==> config.mk <==
export PLATFORM = asap7
export DESIGN_NAME = handshake_receiver
export DESIGN_NICKNAME = d
export VERILOG_FILES = /design/src/rtl/handshake_receiver.sv
export SDC_FILE = /design/constraint.sdc
export NUM_CORES = 1
export LEC_CHECK = 0
export BUFFER_PORTS_ARGS = -buffer_cell BUFx2_ASAP7_75t_R
export CAP_MARGIN = 20
export CORE_ASPECT_RATIO = 1.2
export CORE_MARGIN = 3
export CORE_UTILIZATION = 45
export CORNER = TC
export DETAILED_ROUTE_END_ITERATION = 7
export GPL_ROUTABILITY_DRIVEN = 0
export PLACE_DENSITY = 0.76
export SLEW_MARGIN = 30
export SYNTH_ARGS = -nofsm -noshare
export SYNTH_HDL_FRONTEND = slang
export SYNTH_SLANG_ARGS = --single-unit
==> constraint.sdc <==
# times in ps, capacitances in fF
create_clock -name clk -period 350 [get_ports clk]
set_input_delay 35 -clock clk [delete_from_list [all_inputs] [get_ports clk]]
set_output_delay 35 -clock clk [all_outputs]
set_load 3 [all_outputs]
==> src/rtl/handshake_receiver.sv <==
// Receive side of the valid/ready byte stream: buffers accepted beats in a FWFT FIFO,
// checks the incrementing payload sequence and keeps saturating beat/error statistics.
module handshake_receiver #(
   parameter int DATA_W     = 8,
   parameter int FIFO_DEPTH = 4,
   parameter int CNT_W      = 16
) (
   input  logic              clk,
   input  logic              reset_n,
   input  logic              random_ready,
   input  logic              valid_i,
   input  logic [DATA_W-1:0] data_i,
   output logic              ready_o,
   input  logic              drain_en,
   output logic              out_valid,
   output logic [DATA_W-1:0] out_data,
   output logic [DATA_W-1:0] expected_o,
   output logic [CNT_W-1:0]  beat_cnt,
   output logic [CNT_W-1:0]  err_cnt,
   output logic              err_flag
);

   localparam int PTR_W   = (FIFO_DEPTH > 1) ? $clog2(FIFO_DEPTH) : 1;
   localparam int OCC_W   = $clog2(FIFO_DEPTH + 1);
   localparam logic [OCC_W-1:0] DEPTH_C = OCC_W'(FIFO_DEPTH);

   logic [DATA_W-1:0] mem_q [FIFO_DEPTH];
   logic [DATA_W-1:0] mem_d [FIFO_DEPTH];
   logic [PTR_W-1:0]  wr_ptr_q, wr_ptr_d;
   logic [PTR_W-1:0]  rd_ptr_q, rd_ptr_d;
   logic [OCC_W-1:0]  count_q, count_d;
   logic              ready_q, ready_d;
   logic [DATA_W-1:0] expected_q, expected_d;
   logic [CNT_W-1:0]  beat_cnt_q, beat_cnt_d;
   logic [CNT_W-1:0]  err_cnt_q, err_cnt_d;
   logic              err_flag_q, err_flag_d;
   logic              push, pop;

   always_comb begin
      push       = valid_i & ready_q;
      pop        = drain_en & (count_q != '0);
      mem_d      = mem_q;
      wr_ptr_d   = wr_ptr_q;
      rd_ptr_d   = rd_ptr_q;
      expected_d = expected_q;
      beat_cnt_d = beat_cnt_q;
      err_cnt_d  = err_cnt_q;
      err_flag_d = err_flag_q;

      // Pointers wrap naturally because FIFO_DEPTH is a power of two
      if (push) begin
         mem_d[wr_ptr_q] = data_i;
         wr_ptr_d        = wr_ptr_q + PTR_W'(1);
      end
      if (pop) begin
         rd_ptr_d = rd_ptr_q + PTR_W'(1);
      end
      count_d = count_q + OCC_W'(push) - OCC_W'(pop);

      // Ready looks at next occupancy so a push can never land on a full FIFO
      ready_d = random_ready & (count_d < DEPTH_C);

      if (push) begin
         if (beat_cnt_q != '1) begin
            beat_cnt_d = beat_cnt_q + CNT_W'(1);
         end
         if (data_i == expected_q) begin
            expected_d = expected_q + DATA_W'(1);
         end else begin
            expected_d = data_i + DATA_W'(1);
            err_flag_d = 1'b1;
            if (err_cnt_q != '1) begin
               err_cnt_d = err_cnt_q + CNT_W'(1);
            end
         end
      end
   end

   always_ff @(posedge clk or negedge reset_n) begin
      if (!reset_n) begin
         mem_q      <= '{default: '0};
         wr_ptr_q   <= '0;
         rd_ptr_q   <= '0;
         count_q    <= '0;
         ready_q    <= 1'b0;
         expected_q <= DATA_W'(1);
         beat_cnt_q <= '0;
         err_cnt_q  <= '0;
         err_flag_q <= 1'b0;
      end else begin
         mem_q      <= mem_d;
         wr_ptr_q   <= wr_ptr_d;
         rd_ptr_q   <= rd_ptr_d;
         count_q    <= count_d;
         ready_q    <= ready_d;
         expected_q <= expected_d;
         beat_cnt_q <= beat_cnt_d;
         err_cnt_q  <= err_cnt_d;
         err_flag_q <= err_flag_d;
      end
   end

   assign ready_o    = ready_q;
   assign out_valid  = (count_q != '0);
   assign out_data   = mem_q[rd_ptr_q];
   assign expected_o = expected_q;
   assign beat_cnt   = beat_cnt_q;
   assign err_cnt    = err_cnt_q;
   assign err_flag   = err_flag_q;

endmodule

---- Word level (Yosys, flattened, before mapping) ----
Index checks and enable logic that the tools add are counted.
operators by class
  reductions and logical operators ........ 5
  mux-type cells .......................... 7
  add/subtract/negate cells ............... 8
  bitwise operators ....................... 6
  eq/ne operators ......................... 3
  order comparisons ....................... 4
operators with widths
  kind                                                         count
  adder 16 x 1 -> 16 bit (second input constant)               2
  bitwise mux 32 bit                                           1
  two-way mux 8 bit                                            4
  != test 16 bit (second input constant)                       2
  adder 8 x 1 -> 8 bit (second input constant)                 2
  binary-select mux 8 bit (select 2 bit)                       1
  demux 8 bit (select 2 bit)                                   1
  equality test 8 bit                                          1
  >= comparator 3 bit (second input constant)                  2
  NOT 2 -> 3 bit                                               2
  adder 2 x 1 -> 2 bit (second input constant)                 2
  AND reduction 2 bit                                          2
  adder 3 x 1 -> 3 bit                                         1
  bitwise AND 1 bit                                            3
  less-than comparator 3 x 1 -> 1 bit (second input constant)  1
  less-than comparator 3 bit (second input constant)           1
  AND reduction 3 bit                                          1
  nonzero test 3 bit                                           1
  subtractor 3 x 1 -> 3 bit                                    1
  logical AND 1 bit                                            1
  NOT 1 bit                                                    1
word-level totals
  logic and storage cells ................. 45
  bits in registers ....................... 81

---- Depth between registers and ports, before layout ----
Gate-level depths: netlist of the first run.
  depth in word-level cells ............... 6
  gate-level depth with buffers ........... 9
  gate-level depth less buffers ........... 8

---- Worst setup path after synthesis of the first run ----
OpenSTA, ideal clock, no wires.
  path kind ............................... reg2reg
  from .................................... register count_q[1]
  to ...................................... register ready_q (netlist: ready_o)
  stages on the path, launching flop included .. 9
  period minus slack after synthesis ...... 324.1 ps
  data arrival time ....................... 303.9 ps
  setup slack ............................. 25.9 ps
  path buffers ............................ 0
  setup time .............................. 20.2 ps
  cell sequence ........................... DFFASRHQNx1 -> NAND3x1 -> AND2x2 -> XNOR2x2 -> AND2x2 -> FAx1 -> XNOR2x2 -> XNOR2x2 -> NOR2x1
on the way
  cells in the longest elaborated chain, start to end .. 5
ends and longest elaborated chain
  element                     line  RTL
  from (decl)                 31    logic [OCC_W-1:0] count_q, count_d;
  from (signal assigned)      94    count_q <= count_d;
  nonzero test 3 bit          --
  named net out_valid         15    output logic out_valid,
  bitwise AND 1 bit           41    pop = drain_en & (count_q != '0);
  subtractor 3 x 1 -> 3 bit   58    count_d = count_q + OCC_W'(push) - OCC_W'(pop);
  named net count_d[2]        31
  less-than comparator 3 bit  61    ready_d = random_ready & (count_d < DEPTH_C);
  bitwise AND 1 bit           61
  named net ready_d           32    logic ready_q, ready_d;
  to (signal assigned)        95    ready_q <= ready_d;
  to (decl)                   32
The timed path passes the listed nets, and every way through them passes these cells.
A chain may end at the register's enable or synchronous reset.

---- Worst setup path in the final report of the first run ----
  from .................................... register count_q[1]
  to ...................................... register ready_q (netlist: ready_o)
on the way
  cells in the longest elaborated chain, start to end .. 5
ends and longest elaborated chain
  element                                                       line
  branches (longest 2 deep; another with adder 3 x 1 -> 3 bit)  --
  subtractor 3 x 1 -> 3 bit *                                   58
  named net count_d[2]                                          31
  less-than comparator 3 bit *                                  61
  bitwise AND 1 bit *                                           61
  named net ready_d                                             32
Mark *: on every way through the listed nets, which the timed path passes.

==> results.md, run 1 <==
- CP startpoint kind: flip-flop
- Seq. cell area: 30.7 µm²
- Setup crit end kind: flip-flop
- Fin crit share: 0.925
- F_max: 3.09 GHz
- DIE AREA: 317 µm²
- M3 usage: 0.0969
- VDD IR max: 7.61 mV
- Worst Max-Slew Pin Slew: 152 ps
- Avg WL per Cell: 1.91 µm
- DR pass1 iterations: 4
- CP Max Fanout: 3
- Crit path required time: 398 ps
- Area growth syn-to-layout: 18.8%
- Setup TNS: 0 ps
- WHS Endpoint: ready_o$_DFF_PN0_
- M4 usage: 0.0319
- Via density per instance: 6.09
- DRC: 0
- Fill count: 690
- Area post-placement: 72.1 µm²
- Post-DP HPWL: 966 µm
- RSZ-0062 raised after global routing: no
- Hold Fails Final Rpt: 0
- R2r worst-path depth: 8
- FF-to-FF Start: count_q[1]$_DFF_PN0_
- Post-CTS setup buffer count: 0
- Max_cap viols: 0
- Pin count of the biggest net entering global routing: 34
- Most frequent cell after synthesis: DFFASRHQNx1
- Chip height: 18.9 µm
- Synth cell types: 29
- Final WL: 1260 µm
- Remaining global-route overflow: 0
- Synth Flop Type: DFFASRHQNx1
- Global routing M2 resource utilization: 0.0917
- CTS tree: built
- Via count: 4012
- Hold WS: 3.32 ps
- Setup-failing EPs final: 0
- Warnings from Yosys: 1
- DR iter-0 viols: 133
- Area share of the largest cell type after synthesis: 0.491
- Nets@finish: 576
- Max H-tree Level: 3
- Antenna Nets Post-Route: 0
- Final Cell Area: 74.3 µm²
- LEAKAGE: 49.5 nW
- WP data arrival: 371 ps
- Tightest Hold Check Type: in2reg
- Fraction of registers with async set/reset: 1.00
- Cell Rows: 46
- Clock buffer count from CTS: 9
- Status: finished clean
- Hold depth: 4
- Chip width: 16.8 µm
- Initial Utilization: 0.471
- Pwr Density: 18400 nW/µm²
- GR peak layer: M3
- Synth top area cells: DFFASRHQNx1 (49%), XNOR2x2 (7.4%), OA21x2 (6.7%)
- Post-synthesis sequential area ratio: 0.491
- Clock Tree Buf Depth: 2
- Max transition margin: 0.524
- Synthesized cell area: 62.5 µm²
- Vias in the first global route: 3911
- Clk root buf: BUFx4
- Final Slew Violations: 0
- Global-route wire length before repair: 2020 µm
- Multi-input logic area: 27.4 µm²
- Setup Crit Path Kind: reg2reg
- Min cycle time layout: 324 ps
- Cells after Synth: 416
- Worst hold start: random_ready
- Clk sinks: 81
- Synth top cells by count: DFFASRHQNx1 (81), INVx1 (60), NAND2x1 (44)
- Port-buffer cells: 63
- Syn Area/Cell: 0.150 µm²
- Flops & latches, synth: 81
- R2R Setup Slk: 26 ps
- GRT Resource Usage Total: 0.0487
- Core ar.: 133 µm²
- Worst Skew: 3.84 ps
- Clock Latency Late Sink: 64 ps
- Clock transition at the registers of the reported paths: 26 ps
- I/O Pins: 64
- RR Endpoint: ready_o$_DFF_PN0_
- Area leader, netlist: DFFASRHQNx1
- Share of post-route cells with drive strength above 1: 0.351
- Antenna cells: 0
[power by group]
group | internal, mW | switching [mW] | leakage, nW
combinational | 0.338 | 0.320 | 32.6
clock | 0.0662 | 0.0990 | 1.94
sequential | 0.434 | 0.107 | 14.9
total | 0.838 | 0.526 | 49.5
[cell families after synthesis]
kind of cell,count (synthesis),share of synthesized area
xor gates and xnor gates,42,0.110
adders and majority gates,1,0.00327
other,1,0.000700
AOI/OAI and AO/OA,82,0.137
and+or+nand+nor,127,0.188
DFF,81,0.491
buffers and inverters,82,0.0695
[how the worst max path moves through the flow]
stage	startpoint	to	slack (ps)	cells past startpoint
floorplan	count_q[1]$_DFF_PN0_	ready_o$_DFF_PN0_	26	8
global placement	count_q[1]$_DFF_PN0_	ready_o$_DFF_PN0_	35	8
detailed placement	count_q[1]$_DFF_PN0_	ready_o$_DFF_PN0_	29	8
CTS	rd_ptr_q[0]$_DFFE_PN0P_	out_data[4]	4	5
global route	count_q[1]$_DFF_PN0_	ready_o$_DFF_PN0_	15	8
finish	count_q[1]$_DFF_PN0_	ready_o$_DFF_PN0_	26	8
[registers in the layout, indices dropped and copies added, names as in the netlist]
name        count
err_flag        1
beat_cnt       16
count_q         3
rd_ptr_q        2
wr_ptr_q        2
err_cnt        16
expected_o      8
mem_q          32
ready_o         1
[through the flow]
| step | utilization | worst slack, ps | total power [mW] | cells |
|---|---|---|---|---|
| finish | 0.559 | 26.1 | 1.36 | 659 |
| global route | 0.559 | 15.1 | 1.42 | 659 |
| CTS | 0.556 | 3.63 | 1.38 | 653 |
| detailed placement | 0.543 | 29.1 | 1.21 | 635 |
| global placement | 0.543 | 35.1 | 1.21 | 635 |
| floorplan | - | 25.9 | 1.07 | 496 |
[placed cells by master, fill, tap and decap left out, drive strengths merged, types with 13 or more instances in the layout]
cell type and count:
TIEHI 81, OA21 41, AO21 14, XNOR2 39, OR3 13, DFFASRHQN 81, NAND2 44, OAI21 16
INV 67, BUF 86
[layout make-up]
| class | instances | share of cell area |
|---|---|---|
| clock buffers | 10 | 0.0151 |
| clock inverters | 6 | 0.00667 |
| inverters | 61 | 0.0363 |
| multi-input cells | 252 | 0.369 |
| flip-flops and latches | 81 | 0.413 |
| well taps | 92 | 0.0361 |
| tie cells | 81 | 0.0477 |
| repair buffers | 76 | 0.0756 |
[metal layers]
| layer | wire [µm] | vias up |
|---|---|---|
| M7 | 0 | - |
| M6 | 0 | 0 |
| M5 | 53 | 0 |
| M4 | 168 | 44 |
| M3 | 627 | 210 |
| M2 | 408 | 2229 |
| M1 | - | 1529 |
[timing repair]
action                                  in CTS  in global routing
resized for setup                            0                  1
endpoints found under the setup margin       0                  8
endpoints found under the hold margin       26                 18
hold buffers                                 2                  6
[critical path, stage by stage (launching register included)]
cell and delay [ps]:
DFFASRHQNx1 81, NAND3x1 29, AND2x2 32, XNOR2x2 39
AND2x2 22, FAx1 22, XNOR2x2 42, XNOR2x2 29
NOR2x1 11
Note: power is estimated with default switching activity, not from simulation.
==> inputs of run 2 (changes only) <==
--- a/config.mk
+++ b/config.mk
@@ -5,6 +5,7 @@
 export SDC_FILE = /design/constraint.sdc
 export NUM_CORES = 1
 export LEC_CHECK = 0
+export ABC_AREA = 1
 export BUFFER_PORTS_ARGS = -buffer_cell BUFx2_ASAP7_75t_R
 export CAP_MARGIN = 20
 export CORE_ASPECT_RATIO = 1.2
==> results.md, run 2 <==
- Synth top area cells: DFFASRHQNx1 (45%), NOR2x1 (9.6%), AO21x1 (9.3%)
- Clock Latency Late Sink: 65 ps (about the same)
- Via count: 4471 (+11%)
- DR pass1 iterations: 4 (unchanged)
- Setup WS pre-CTS: 47.9 ps (+18.8 ps)
- Clock buffer count from CTS: 9 (unchanged)
- Synth Flop Type: DFFASRHQNx1
- Max transition margin: 0.534 (+0.0104)
- Min cycle time layout: 319 ps (-4.70 ps)
- Setup crit end kind: output port
- Nets@finish: 647 (+12%)
- Post-DP HPWL: 1060 µm (+9.3%)
- Area share of the largest cell type after synthesis: 0.447 (-0.0442)
- CP Max Fanout: 17 (+14)
- Chip height: 19.5 µm (+3.3%)
- I/O Pins: 64 (unchanged)
- Worst Max-Slew Pin Slew: 149 ps (-3.32 ps)
- Syn Area/Cell: 0.142 µm² (-5.5%)
- Setup-failing EPs final: 0 (unchanged)
- F_max: 3.13 GHz (+1.5%)
- Post-synthesis sequential area ratio: 0.447 (-0.0442)
- Setup Crit Path Kind: reg2out
- Final WS setup: 30.8 ps (+4.70 ps)
- Clk root buf: BUFx4
- Fraction of registers with async set/reset: 1.00 (unchanged)
- Area leader, netlist: DFFASRHQNx1
- Via density per instance: 6.07 (-0.22%)
- Core ar.: 149 µm² (+12%)
- Max H-tree Level: 3 (unchanged)
- WP data arrival: 284 ps (-87 ps)
- VDD IR max: 6.57 mV (-14%)
- Tightest Hold Check Type: in2reg
- Main combinational cell family by area after synthesis: simple AND/OR/NAND/NOR gates
- Hold WS: 3.98 ps (+0.657 ps)
- Final WL: 1370 µm (+9.1%)
- Avg WL per Cell: 1.87 µm (-2.3%)
- Antenna cells: 0 (unchanged)
- Simple-Gate Fraction of Synth Area: 0.230 (+0.0414)
- CTS tree: built
- GRT Resource Usage Total: 0.0500 (+0.00131)
- Area post-placement: 78.7 µm² (+9.2%)
- DR iter-0 viols: 118 (-11%)
- Final Cell Area: 80.8 µm² (+8.9%)
- Synth cell types: 31 (+6.9%)
- M4 Routed Length: 161 µm (-4.2%)
- Clock transition at the registers of the reported paths: 27 ps (about the same)
- Port-buffer cells: 63 (unchanged)
- Remaining global-route overflow: 0 (unchanged)
- Pwr Density: 17100 nW/µm² (-6.7%)
- Synthesized cell area: 68.7 µm² (+9.9%)
- Status: finished clean
- Post-synthesis compound-gate area fraction: 0.165 (+0.0280)
- Commonest cells after routing, fill and taps aside: DFFASRHQNx1 (81), TIEHIx1 (81), NOR2x1 (75), AO21x1 (73), BUFx2 (70)
- Setup TNS: 0 ps (unchanged)
- Vias in the first global route: 4322 (+11%)
- LEAKAGE: 53.8 nW (+8.6%)
- CP startpoint kind: flip-flop
- Chip width: 17.3 µm (+3.1%)
- Most flops, register: mem_q
- Crit path required time: 315 ps (-83 ps)
- Clk sinks: 81 (unchanged)
- Max_cap viols: 0 (unchanged)
- Synth top cells by count: DFFASRHQNx1 (81), NOR2x1 (75), AO21x1 (73)
- Max FFs per register: 32 (unchanged)
- Fill count: 815 (+18%)
- Most frequent cell after synthesis: DFFASRHQNx1
- Flops & latches, synth: 81 (unchanged)
- Global-route wire length before repair: 2220 µm (+9.8%)
- Warnings from Yosys: 1 (unchanged)
- Worst Skew: 4.96 ps (+1.12 ps)
- Initial Utilization: 0.462 (-0.00846)
- Post-synthesis adder-cell area fraction: 0.00297 (-0.000294)
- Cell Rows: 49 (+6.5%)
- Area growth syn-to-layout: 17.7%
- DIE AREA: 338 µm² (+6.5%)
- Share of post-route cells with drive strength above 1: 0.248 (-0.103)
- Fin crit share: 0.912 (-0.0134)
- Antenna Nets Post-Route: 0 (unchanged)
- M3 wire length: 685 µm (+9.3%)
- DRC: 0 (unchanged)
- Cells after Synth: 484 (+16%)
- Post-cts sizing count: 0 (unchanged)
- Hold Fails Final Rpt: 0 (unchanged)
- WL M2: 483 µm (+18%)
- Pin count of the biggest net entering global routing: 52 (+53%)
- Clock Tree Buf Depth: 2 (unchanged)
- XOR/XNOR share of the synthesized area: 0.0841 (-0.0260)
- Final Slew Violations: 0 (unchanged)
- RSZ-0062 raised after global routing: no
- Design Power: 1.38 mW (+1.5%)
==> run 2: cell count changes in the layout (fill, tap and decap cells not counted), sizes merged, moves of 12 or more <==
cell   previous run  this run
AO21             14        73
AOI21             3        23
NOR2             10        77
OA21             41         1
OR4              12         0
XNOR2            39         7
XOR2              3        29
==> run 2: final timing paths <==
kind / end / startpoint / slack [ps] / cells after the start
worst max-delay path: out_data[7] / rd_ptr_q[1]$_DFFE_PN0P_ / 31 / 5
worst min-delay path: mem_q[15]$_DFFE_PN0P_ / data_i[7] / 4 / 2
worst max register to register: err_cnt[0]$_DFFE_PN0P_ / err_cnt[0]$_DFFE_PN0P_ / 47 / 7
worst min register to register: err_flag$_DFFE_PN0P_ / err_flag$_DFFE_PN0P_ / 55 / 1
max in group asynchronous: beat_cnt[0]$_DFFE_PN0P_ / reset_n / 234 / 3
min in group asynchronous: mem_q[16]$_DFFE_PN0P_ / reset_n / 5 / 2
==> run 2: metrics by stage <==
step	cells	utilization
final	736	0.544
after global routing	736	0.544
after CTS	734	0.543
after detailed placement	713	0.529
after global placement	713	0.529
after floorplan	564	-
==> run 2: what timing repair did <==
action	4_1_cts	5_1_grt
hold buffers	4	2
setup buffers	1	0
setup endpoints to repair	8	0
endpoints found under the hold margin	32	5
==> run 2: layout make-up <==
type,count,area [µm²],area share
clock buffers,11,1.20,0.0148
clock inverters,5,0.467,0.00577
inverters,61,2.86,0.0353
multi-input cells,318,33.1,0.409
flip-flops and latches,81,30.7,0.380
well taps,98,2.86,0.0353
tie cells,81,3.54,0.0438
repair buffers,81,6.14,0.0759
==> run 2: where the power goes <==
group	internal, mW	total [mW]	leakage, nW	switching (mW)
Clock	0.0688	0.169	2.01	0.100
Combinational	0.326	0.687	37.6	0.361
Sequential	0.420	0.529	14.1	0.109
Total	0.814	1.38	53.8	0.571
==> run 2: cell families after synthesis <==
| kind of cell | count (synthesis) |
|---|---|
| XOR/XNOR | 36 |
| adder cells (fa/ha/maj) | 1 |
| AND/OR/NAND/NOR | 166 |
| flip-flops | 81 |
| AO/OA/AOI/OAI | 115 |
| buffers and inverters | 84 |
| other | 1 |
==> run 2: layer usage <==
layer | vias up | global-route usage | share of wire
M6 | 0 | 0 | 0
M7 | - | 0 | 0
M3 | 214 | 0.101 | 0.50
M1 | 1733 | - | -
M5 | 0 | 0.0132 | 0.031
M4 | 49 | 0.0280 | 0.12
M2 | 2475 | 0.102 | 0.35
==> run 2: critical path: stages, from the launching register on <==
cell	delay, ps
DFFASRHQNx1	63
INVx1	53
AO21x1	40
AO21x1	24
NAND2x1	11
BUFx2	25
==> inputs of run 3 (changes only) <==
--- a/config.mk
+++ b/config.mk
@@ -14,7 +14,7 @@
 export CORNER = TC
 export DETAILED_ROUTE_END_ITERATION = 7
 export GPL_ROUTABILITY_DRIVEN = 0
-export PLACE_DENSITY = 0.76
+export PLACE_DENSITY = 0.78
 export SLEW_MARGIN = 30
 export SYNTH_ARGS = -nofsm -noshare
 export SYNTH_HDL_FRONTEND = slang
==> constraint.sdc (replaced) <==
# times in ps, capacitances in fF
create_clock -name clk -period 265 [get_ports clk]
set_input_delay 26.5 -clock clk [delete_from_list [all_inputs] [get_ports clk]]
set_output_delay 26.5 -clock clk [all_outputs]
set_load 3 [all_outputs]
==> results.md, run 3 (same netlist as run 2, synthesis figures left out) <==
- Hold Fails Final Rpt: 0 (unchanged)
- Post-DP HPWL: 1150 µm (+8.6%)
- Design Power: 1.99 mW (+43%)
- Antenna cells: 0 (unchanged)
- Final WS setup: -22.4 ps (-53.2 ps)
- Status: finished with violations
- Global-route wire length before repair: 2320 µm (+4.5%)
- Clock buffer count from CTS: 9 (unchanged)
- LEAKAGE: 67.5 nW (+26%)
- Min cycle time layout: 287 ps
- Clock transition at the registers of the reported paths: 26 ps (about the same)
- Final std cells w/o fill: 809 (+9.9%)
- Chip height: 19.5 µm (unchanged)
- M4 Routed Length: 166 µm (+3.1%)
- Pwr Density: 22400 nW/µm² (+31%)
- Initial Utilization: 0.462 (unchanged)
- Commonest cells after routing, fill and taps aside: DFFASRHQNx1 (81), TIEHIx1 (81), BUFx3 (78), AO21x1 (73), NOR2x1 (72)
- Failing checks: setup timing
- Cell Rows: 49 (unchanged)
- Clk sinks: 81 (unchanged)
- Port-buffer cells: 63 (unchanged)
- Most flops, register: mem_q
- Setup TNS: -149 ps (-149 ps)
- Via density per instance: 5.97 (-1.7%)
- Core ar.: 149 µm² (unchanged)
- Remaining global-route overflow: 0 (unchanged)
- Worst Skew: 4.61 ps (-0.351 ps)
- Nets@finish: 720 (+11%)
- Antenna Nets Post-Route: 0 (unchanged)
- Placed Cells: 761 (+6.7%)
- Clock Latency Late Sink: 65 ps (about the same)
- GRT Resource Usage Total: 0.0529 (+0.00288)
- Worst Max-Slew Pin Slew: 111 ps (-37.9 ps)
- WL M2: 499 µm (+3.3%)
- Fin crit share: 1.08
- Share of post-route cells with drive strength above 1: 0.336 (+0.0885)
- Clk root buf: BUFx4
- Max H-tree Level: 3 (unchanged)
- I/O Pins: 64 (unchanged)
- Setup crit end kind: output port
- DIE AREA: 338 µm² (unchanged)
- Final Slew Violations: 0 (unchanged)
- M3 wire length: 773 µm (+13%)
- Max FFs per register: 32 (unchanged)
- Avg WL per Cell: 1.83 µm (-1.8%)
- Vias in the first global route: 4672 (+8.1%)
- DRC: 0 (unchanged)
- WP data arrival: 261 ps (-23 ps)
- F_max: 3.48 GHz
- Clock Tree Buf Depth: 2 (unchanged)
- Fin util: 0.596 (+0.0524)
- Crit path required time: 239 ps (-77 ps)
- CTS tree: built
- Tightest Hold Check Type: in2reg
- CP Max Fanout: 15 (-2)
- Via count: 4833 (+8.1%)
- Setup WS pre-CTS: -6.25 ps (-54.2 ps)
- Pin count of the biggest net entering global routing: 37 (-29%)
- Setup-failing EPs final: 9 (+9)
- DR pass1 iterations: 4 (unchanged)
- CP startpoint kind: flip-flop
- Chip width: 17.3 µm (unchanged)
- VDD IR max: 10.7 mV (+63%)
- DR iter-0 viols: 71 (-40%)
- Setup Crit Path Kind: reg2out
- Max_cap viols: 0 (unchanged)
- Final WL: 1480 µm (+7.9%)
- Max transition margin: 0.653 (+0.118)
- Area growth syn-to-layout: 29.0%
- RSZ-0062 raised after global routing: yes
## run 3: layout make-up
cell class | count | area [µm²]
clock buffer | 13 | 1.55
tap | 98 | 2.86
fill | 770 | 60.0
clock inverter | 3 | 0.262
inverter | 61 | 2.89
multi-input combinational | 318 | 33.6
tie | 81 | 3.54
timing repair buffer | 154 | 13.2
sequential | 81 | 30.7
## run 3: what timing repair did
action | in CTS | in global routing
setup buffers | 7 | 14
endpoints found under the setup margin | 18 | 34
pin swaps | 6 | 16
hold buffers | 11 | 0
gates cloned | 0 | 1
gates resized for setup | 13 | 10
endpoints found under the hold margin | 28 | 0
## run 3: worst max-delay path, cell delays in order (launching register included)
cell and delay (ps):
DFFASRHQNx1 75, BUFx6f 32, AO21x1 24, AO21x1 23
NAND2x1 16, BUFx3 23
## run 3: metrics by stage
stage / hold WS, ps / instance area [µm²]
after CTS: 8.13 / 87.0
after detailed placement: 35.9 / 83.5
final: 10.2 / 88.6
after global routing: 6.45 / 88.6
after global placement: 35.7 / 83.5
after floorplan: -0.168 / 72.6
## run 3: report_power, final
group	switching [mW]	internal [mW]	total, mW
combinational	0.534	0.542	1.08
clock	0.125	0.111	0.236
sequential	0.120	0.555	0.675
## run 3: worst paths after layout
path	from	end	slack [ps]	cells past startpoint
min in group asynchronous	reset_n	mem_q[18]$_DFFE_PN0P_	16	4
max in group asynchronous	reset_n	beat_cnt[11]$_DFFE_PN0P_	197	4
max	rd_ptr_q[1]$_DFFE_PN0P_	out_data[5]	-22	5
max reg2reg	beat_cnt[2]$_DFFE_PN0P_	beat_cnt[9]$_DFFE_PN0P_	-1	8
min reg2reg	err_flag$_DFFE_PN0P_	err_flag$_DFFE_PN0P_	57	1
min	data_i[4]	mem_q[20]$_DFFE_PN0P_	10	3
## run 3: metal layers
layer  vias up  global-route usage  share of wire
M1        1878                   -              -
M3         244               0.114           0.52
M5           0              0.0137          0.028
M6           0                   0              0
M4          55              0.0260           0.11
M2        2656               0.102           0.34
M7           -                   0              0
